File: config.mk
export PLATFORM = ihp-sg13g2
export DESIGN_NAME = vc_qspi_ram_responder
export DESIGN_NICKNAME = d
export VERILOG_FILES = /design/src/rtl/vc_qspi_pkg.sv /design/src/rtl/vc_sync_edge.sv /design/src/rtl/vc_qspi_ram_responder.sv
export SDC_FILE = /design/constraint.sdc
export NUM_CORES = 2
export LEC_CHECK = 0
export BUFFER_PORTS_ARGS = -buffer_cell sg13g2_buf_2
export CAP_MARGIN = 10
export CORE_MARGIN = 20
export CORE_UTILIZATION = 55
export CTS_CLUSTER_DIAMETER = 120
export DETAILED_ROUTE_END_ITERATION = 7
export HOLD_SLACK_MARGIN = 0.08
export MAX_ROUTING_LAYER = Metal4
export PLACE_DENSITY = 0.77
export SYNTH_ARGS = -nofsm -noshare
export SYNTH_HDL_FRONTEND = slang
export SYNTH_HIERARCHICAL = 1
export SYNTH_SLANG_ARGS = --single-unit
File: constraint.sdc
create_clock -name clk -period 4.5 [get_ports clk]
set_input_delay 0.45 -clock clk [delete_from_list [all_inputs] [get_ports clk]]
set_output_delay 0.45 -clock clk [all_outputs]
set_load 0.02 [all_outputs]
File: src/rtl/vc_qspi_pkg.sv
// vc_qspi_pkg: command codes and FSM states shared by the quad-SPI RAM responder.
package vc_qspi_pkg;
    localparam logic [7:0] RD_CMD = 8'hEB;
    localparam logic [7:0] WR_CMD = 8'h38;
    typedef enum logic [2:0] {
        ST_IDLE, ST_CMD, ST_ADDR, ST_DUMMY, ST_RDATA, ST_WDATA, ST_IGNORE
    } state_e;
endpackage

File: src/rtl/vc_sync_edge.sv
// vc_sync_edge: 2-flop synchronizer with rise/fall pulses taken from the synchronized level.
module vc_sync_edge #(
    parameter logic RST_VAL = 1'b0
) (
    input  logic clk,
    input  logic reset,
    input  logic a,
    output logic rise,
    output logic fall
);
    logic [2:0] sh_q, sh_d;
    always_comb begin
        sh_d = {sh_q[1:0], a};
        rise = sh_q[1] & ~sh_q[2];
        fall = ~sh_q[1] & sh_q[2];
    end
    always_ff @(posedge clk or posedge reset)
        if (reset) sh_q <= {3{RST_VAL}};
        else       sh_q <= sh_d;
endmodule

File: src/rtl/vc_qspi_ram_responder.sv
// vc_qspi_ram_responder: quad-SPI RAM responder serving reads/writes from an internal byte array.
// Oversamples the bus in its own clk domain; sclk, cs_n and data share one sync depth.
module vc_qspi_ram_responder
    import vc_qspi_pkg::*;
#(
    parameter int PA        = 24,
    parameter int MEM_DEPTH = 256,
    parameter int DUMMY     = 4
) (
    input  logic       clk,
    input  logic       reset,
    input  logic       spi_cs_n,
    input  logic       spi_sclk,
    input  logic [3:0] spi_d_in,
    output logic [3:0] spi_d_out,
    output logic [3:0] spi_d_oe
);
    localparam int AW = $clog2(MEM_DEPTH);
    localparam int NA = PA / 4;

    logic       sclk_rise, sclk_fall, cs_rise, cs_fall;
    logic [3:0] din1_q, din_s;
    state_e     state_q, state_d;
    logic [7:0] cnt_q, cnt_d;
    logic [3:0] cmd_q, cmd_d, hi_q, hi_d, dout_q, dout_d;
    logic       rd_q, rd_d, ph_q, ph_d, oe_q, oe_d, mem_we;
    logic [AW-1:0] addr_q, addr_d;
    logic [7:0] mem_wdata, rd_byte;
    logic [7:0] mem [MEM_DEPTH];

    vc_sync_edge #(.RST_VAL(1'b0)) u_sclk (
        .clk(clk), .reset(reset), .a(spi_sclk), .rise(sclk_rise), .fall(sclk_fall)
    );
    vc_sync_edge #(.RST_VAL(1'b1)) u_cs (
        .clk(clk), .reset(reset), .a(spi_cs_n), .rise(cs_rise), .fall(cs_fall)
    );

    assign rd_byte   = mem[addr_q];
    assign spi_d_out = dout_q;
    assign spi_d_oe  = {4{oe_q}};

    // Outside IDLE cs_n is known low, so edges there are always inside a transaction.
    always_comb begin
        state_d   = state_q;
        cnt_d     = cnt_q;
        cmd_d     = cmd_q;
        addr_d    = addr_q;
        rd_d      = rd_q;
        hi_d      = hi_q;
        ph_d      = ph_q;
        dout_d    = dout_q;
        oe_d      = oe_q;
        mem_we    = 1'b0;
        mem_wdata = {hi_q, din_s};
        if (cs_rise) begin
            state_d = ST_IDLE;
            oe_d    = 1'b0;
            dout_d  = 4'h0;
        end else begin
            case (state_q)
                ST_IDLE: if (cs_fall) begin
                    state_d = ST_CMD;
                    cnt_d   = 8'd0;
                end
                ST_CMD: if (sclk_rise) begin
                    cmd_d = din_s;
                    cnt_d = cnt_q + 8'd1;
                    if (cnt_q == 8'd1) begin
                        cnt_d   = 8'd0;
                        rd_d    = ({cmd_q, din_s} == RD_CMD);
                        state_d = ({cmd_q, din_s} == RD_CMD || {cmd_q, din_s} == WR_CMD)
                                  ? ST_ADDR : ST_IGNORE;
                    end
                end
                ST_ADDR: if (sclk_rise) begin
                    addr_d = AW'({addr_q, din_s});
                    cnt_d  = cnt_q + 8'd1;
                    if (cnt_q == 8'(NA - 1)) begin
                        cnt_d   = 8'd0;
                        ph_d    = 1'b0;
                        state_d = rd_q ? ST_DUMMY : ST_WDATA;
                    end
                end
                ST_DUMMY: if (sclk_rise) begin
                    cnt_d = cnt_q + 8'd1;
                    if (cnt_q == 8'(DUMMY - 1)) begin
                        cnt_d   = 8'd0;
                        state_d = ST_RDATA;
                    end
                end
                ST_RDATA: if (sclk_fall) begin
                    oe_d   = 1'b1;
                    dout_d = ph_q ? rd_byte[3:0] : rd_byte[7:4];
                    ph_d   = ~ph_q;
                    addr_d = ph_q ? addr_q + AW'(1) : addr_q;
                end
                ST_WDATA: if (sclk_rise) begin
                    ph_d   = ~ph_q;
                    hi_d   = ph_q ? hi_q : din_s;
                    mem_we = ph_q;
                    addr_d = ph_q ? addr_q + AW'(1) : addr_q;
                end
                default: ;
            endcase
        end
    end

    always_ff @(posedge clk or posedge reset)
        if (reset) begin
            din1_q  <= 4'h0;
            din_s   <= 4'h0;
            state_q <= ST_IDLE;
            cnt_q   <= 8'd0;
            cmd_q   <= 4'h0;
            addr_q  <= '0;
            rd_q    <= 1'b0;
            hi_q    <= 4'h0;
            ph_q    <= 1'b0;
            dout_q  <= 4'h0;
            oe_q    <= 1'b0;
        end else begin
            din1_q  <= spi_d_in;
            din_s   <= din1_q;
            state_q <= state_d;
            cnt_q   <= cnt_d;
            cmd_q   <= cmd_d;
            addr_q  <= addr_d;
            rd_q    <= rd_d;
            hi_q    <= hi_d;
            ph_q    <= ph_d;
            dout_q  <= dout_d;
            oe_q    <= oe_d;
        end

    always_ff @(posedge clk)
        if (mem_we) mem[addr_q] <= mem_wdata;
endmodule
# After elaboration in Yosys (flattened, before gate mapping)
# Memory sizes are Yosys's and may differ from the RTL's.
# Cells that the tools add are included.
# totals
out_inout_bits,8
memories,1
ff_bits,48
mem_bits_rw,2048
word_cells,106
# mem_list
name,depth,word_bits,read_ports,rd_ports_with_merged_regs,write_ports,line_no,source
mem,256,8,1,0,1,vc_qspi_ram_responder.sv:29,logic [7:0] mem [MEM_DEPTH];
# classes
n_bitwise,10
add_sub_neg,2
reduce_logical,15
muxes,41
n_eq_ne,24
# ops
cell,n
$mux W8,11
$pmux W8 S4,1
$mux W3,10
$pmux W8 S3,1
$ne A3 B3 Y1 const B,7
$add A8 B1 Y8 const B,2
$mux W4,4
$ne A2 B2 Y1 const B,7
$mux W1,12
$pmux W3 S4,1
$reduce_and A6 Y1,2
$eq A8 B1 Y1 const B,1
$eq A8 B2 Y1 const B,1
$eq A8 B3 Y1 const B,1
$eq A8 B6 Y1 const B,1
$eq A8 B8 Y1 const B,1
$reduce_and A4 Y1,2
$reduce_and A8 Y1,1
$eq A3 B2 Y1 const B,2
$eq A3 B3 Y1 const B,2
$not A1 Y1,6
$reduce_and A5 Y1,1
$reduce_bool A5 Y1,1
$and A1 B1 Y1,4
other kinds (9),10

# Logic depth before layout (Yosys ltp)
# depth
word_depth,7
mapped_depth,13
ltp_nobuf,9

# Modules after synthesis
# Netlist, hierarchy kept.
# by_module_without_submodules
mod,instances,area_each_um2,cells_each
vc_qspi_ram_responder,1,181859.5,6729
vc_sync_edge (u_cs),1,176.0,7
vc_sync_edge (u_sclk),1,170.6,6

# Least setup slack after synthesis
# Ideal clock, no wire load.
# synth_path
kind,register to register
startpoint,register addr_q[1]
endpoint,register dout_q[0] (netlist: spi_d_out[0])
path_slack_ns,2.961
synth_period_minus_slack_ns,1.539
path_stages_with_launch,11
path_buffers,4
setup_time_ns,0.125
arrival_time_ns,1.413
path_cell_list,dfrbpq_1 -> buf_8 -> buf_8 -> buf_8 -> buf_8 -> mux4_1 -> a221oi_1 -> nand4_1 -> or3_1 -> nor4_1 -> o21ai_1
# synth_via
elab_chain_cells,5
# synth_lines
item,line_no,source
from (decl),vc_qspi_ram_responder.sv:27,"logic [AW-1:0] addr_q, addr_d;"
from (signal assigned),vc_qspi_ram_responder.sv:127,addr_q <= addr_d;
$mem_v2 Z256 W8,-,
$mux W4,vc_qspi_ram_responder.sv:93,dout_d = ph_q ? rd_byte[3:0] : rd_byte[7:4];
$mux W4,vc_qspi_ram_responder.sv:91,ST_RDATA: if (sclk_fall) begin
$mux W4,vc_qspi_ram_responder.sv:60,case (state_q)
$mux W4,vc_qspi_ram_responder.sv:55,if (cs_rise) begin
to (signal assigned),vc_qspi_ram_responder.sv:131,dout_q <= dout_d;
to (decl),vc_qspi_ram_responder.sv:25,"logic [3:0] cmd_q, cmd_d, hi_q, hi_d, dout_q, dout_d;"
# Every way passes these cells. The select of a mux whose other input is x is not followed.
# A chain may end at the register's enable or synchronous reset.

# Worst setup path after layout
# layout_path
startpoint,register addr_q[1]
endpoint,register dout_q[1] (netlist: spi_d_out[1])
# The elaborated chain is that of the path after synthesis.

==> results.json <==
{
  "vias": 61200,
  "final.setup.worst_slack_ns": 0.980,
  "synth-compound-area-share_pct": 1.55,
  "start_kind": "flop",
  "num_tap_cells": 0,
  "drtIter0Drc": 4312,
  "numCtsBuffers": 344,
  "dpl_cell_area_sq_um": 192000,
  "rsz0062_at_grt": "no",
  "synth_cells": 6742,
  "worst_clock_skew_ns": 0.0261,
  "synth_comb_area_leader": "multiplexers",
  "ir_worst_vdd_mv": 8.32,
  "initial_utilization_pct": 55.5,
  "crit_required_ns": 4.81,
  "drv_slew": 0,
  "pre_cts_slack_ns": 1.14,
  "worstPathMaxFanout": 8,
  "tns_ns": 0,
  "cpPeakStageDelay_ns": 0.47,
  "min_path_type": "reg -> reg",
  "ys_seq_area_share_pct": 56.4,
  "drv_fanout": 1,
  "synth_xor_area_share_pct": 0,
  "drive_gt1_share_pct": 5.35,
  "clkPwrFrac_pct": 32.7,
  "cp_slowest_cell": "nand4_1",
  "period_needed_ns": 3.52,
  "avgSynthCellArea_sq_um": 27.0,
  "synth.largest_area_cell": "dfrbpq_1",
  "grt_pass1_vias": 64600,
  "crit_top_cell": "buf_1",
  "max_freq_mhz": 284,
  "synthSimpleGateAreaFrac_pct": 4.20,
  "grt_pass1_wl_um": 565000,
  "synthTopCellsByArea": "dfrbpq_1, mux2_1, mux4_1",
  "routed_wl_um": 394000,
  "seq_power_share_pct": 47.2,
  "crit_buf_inv": 4,
  "swShare_pct": 20.8,
  "synth_mux_area_share_pct": 31.9,
  "cts_setup_buffers": 0,
  "cts.sinks": 2096,
  "path_cells": "buf_1 > buf_1 > buf_1 > buf_1 > mux4_1 > and3_1 > a221oi_1 > nor2_1 > nor4_1 > nand4_1 > nor4_1 > nor4_1",
  "p_leak_nw": 9060,
  "status": "finished with violations",
  "yosys_register_bits": 2096,
  "worstMarginPinSlew_ns": 1.31,
  "critical-path-top-delay-family": "simple AND/OR/NAND/NOR gates",
  "areaGrowthSynthToFinish_pct": 14.3,
  "fin_crit_sh_pct": 78.2,
  "maxCapViolCount": 0,
  "ant_nets": 0,
  "endpoint_kind": "flop",
  "setup_viol": 0,
  "netlist_area_sq_um": 182000,
  "boundaryPins": 16,
  "gp_congestion": 0.698,
  "drtPass1Iterations": 7,
  "switching_power_mw": 11.3,
  "arrival_ns": 3.83,
  "cts_tree": "done",
  "numPortBuffers": 15,
  "relSlewSlack_pct": 47.7,
  "cts.clk_slew.worst_paths_ns": 0.03,
  "power_density_nw_per_um2": 260,
  "violations": "fanout limit",
  "dpl.hpwl_um": 294000,
  "hold_viol": 0,
  "synth_top_cell_area_share_pct": 56.4,
  "fp.dieW_um": 616,
  "yosysWarnings": 5,
  "cts_root_buf": "buf_16",
  "via_per_inst": 6.74,
  "fin_area_sq_um": 208000,
  "dieArea_sq_um": 379000,
  "grt_overflow_total": 0,
  "die_h_um": 616,
  "core_area_sq_um": 328000,
  "synth_cell_types": 36,
  "critical_path_class": "reg -> reg",
  "antenna_found_initial": 3,
  "cell_internal_pwr_mw": 42.8,
  "cts_max_level": 6,
  "rows": 151,
  "drc_errors": 0,
  "grt_max_degree": 17,
  "clk-insertion-delay-late_ns": 0.47,
  "combPwrFrac_pct": 20.2,
  "track_usage_pct": 17.9,
  "clock_path_buffers": 4,
  "wl_per_cell_um": 43.4,
  "diodes": 0,
  "layout.nets": 9059
}
[metal layers]
metal | vias up | global-route usage [%] | routed length (um)
Metal5 | - | - | 0
Metal4 | 0 | 0.289 | 16700
Metal3 | 1917 | 21.3 | 177000
Metal2 | 30000 | 31.5 | 200000
Metal1 | 29300 | - | -
[worst reg2reg max path: stages (launching register included)]
cell      delay, ns
dfrbpq_1       0.27
buf_1          0.30
buf_1          0.38
buf_1          0.34
buf_1          0.25
mux4_1         0.18
and3_1         0.09
a221oi_1       0.27
nor2_1         0.22
nor4_1         0.26
nand4_1        0.47
nor4_1         0.24
nor4_1         0.09
[cell usage after synthesis]
library cell,count
nand4_1,44
nor2_1,83
and3_1,9
inv_2,1
nor2b_1,29
a21o_1,9
or3_1,3
buf_16,5
buf_1,280
buf_8,145
mux2_1,2144
o21ai_1,115
and4_1,7
nor4_1,17
nor4_2,1
a221oi_1,23
nand2_2,50
or2_1,16
nand3_1,121
nand2_1,310
mux4_1,503
or4_1,1
nor3_1,37
nor2b_2,2
inv_1,17
buf_2,109
buf_4,290
dfrbpq_1,2096
a22oi_1,87
a21oi_1,42
and2_1,23
nor3_2,11
nand2b_1,93
nor2_2,11
tiehi,1
nand3b_1,7
[power groups by stage]
stage	Combinational, mW	Clock [mW]	Sequential, mW
finish	10.9	17.7	25.5
floorplan	8.91	0	25.6
global route	11.2	18.3	25.5
CTS	10.7	17.6	25.5
global placement	10.6	0	25.7
detailed placement	10.6	0	25.7
[logic make-up after synthesis]
group	Yosys count
simple gates	875
buf+inv	847
flops	2096
mux	2647
other cells	1
compound gates	276
[through the flow]
step	utilization, %	std cells	hold slack [ns]	power, mW
final	63.5	9072	0.191	54.1
after global routing	63.5	9072	0.195	55.0
after CTS	63.5	9072	0.193	53.8
after detailed placement	58.4	8698	0.185	36.3
after global placement	58.4	8698	0.186	36.3
after floorplan	-	8789	0.184	34.5
[area by class of cell]
| class | count | area (sq um) |
|---|---|---|
| Multi-Input combinational cell | 3798 | 68500 |
| Clock inverter | 2 | 21.8 |
| Inverter | 18 | 99.8 |
| Clock buffer | 365 | 16600 |
| Timing Repair Buffer | 745 | 5570 |
| Sequential cell | 2096 | 103000 |
| Fill cell | 14200 | 120000 |
| Tie cell | 2048 | 14900 |
[repair_timing]
| item | CTS | global route |
|---|---|---|
| resized for setup | 0 | 0 |
| hold buffers | 7 | 0 |
| endpoints found under the hold margin | 9 | 0 |
[sequential cells by signal (all words and copies together), names as in the netlist, 4 cells and up]
register,flops
cmd_q,4
din1_q,4
hi_q,4
spi_d_out,4
addr_q,8
din_s,4
cnt_q,8
mem,2048
[cell usage in the layout, fill, tap and decap left out, types with 29 or more instances in the layout]
master       n
mux2_1    2144
dfrbpq_1  2096
tiehi     2048
buf_1      696
mux4_1     503
buf_16     365
nand2_1    310
nand3_1    121
o21ai_1    115
nand2b_1    93
a22oi_1     87
nor2_1      83
nand2_2     50
nand4_1     44
a21oi_1     42
buf_2       38
nor3_1      37
nor2b_1     29
[path summary, 6_finish.rpt]
kind                                     end      start  cells past startpoint  slack, ns
min in group asynchronous       u_cs/sh_q[0]      reset                      3       0.64
worst max register to register  spi_d_out[1]  addr_q[1]                     12       0.98
worst min register to register      din_s[2]  din1_q[2]                      0       0.19
worst min-delay path                din_s[2]  din1_q[2]                      0       0.19
max in group asynchronous               oe_q      reset                      5       3.04
worst max-delay path            spi_d_out[1]  addr_q[1]                     12       0.98
No activity file was read; power rests on OpenSTA's default activity.
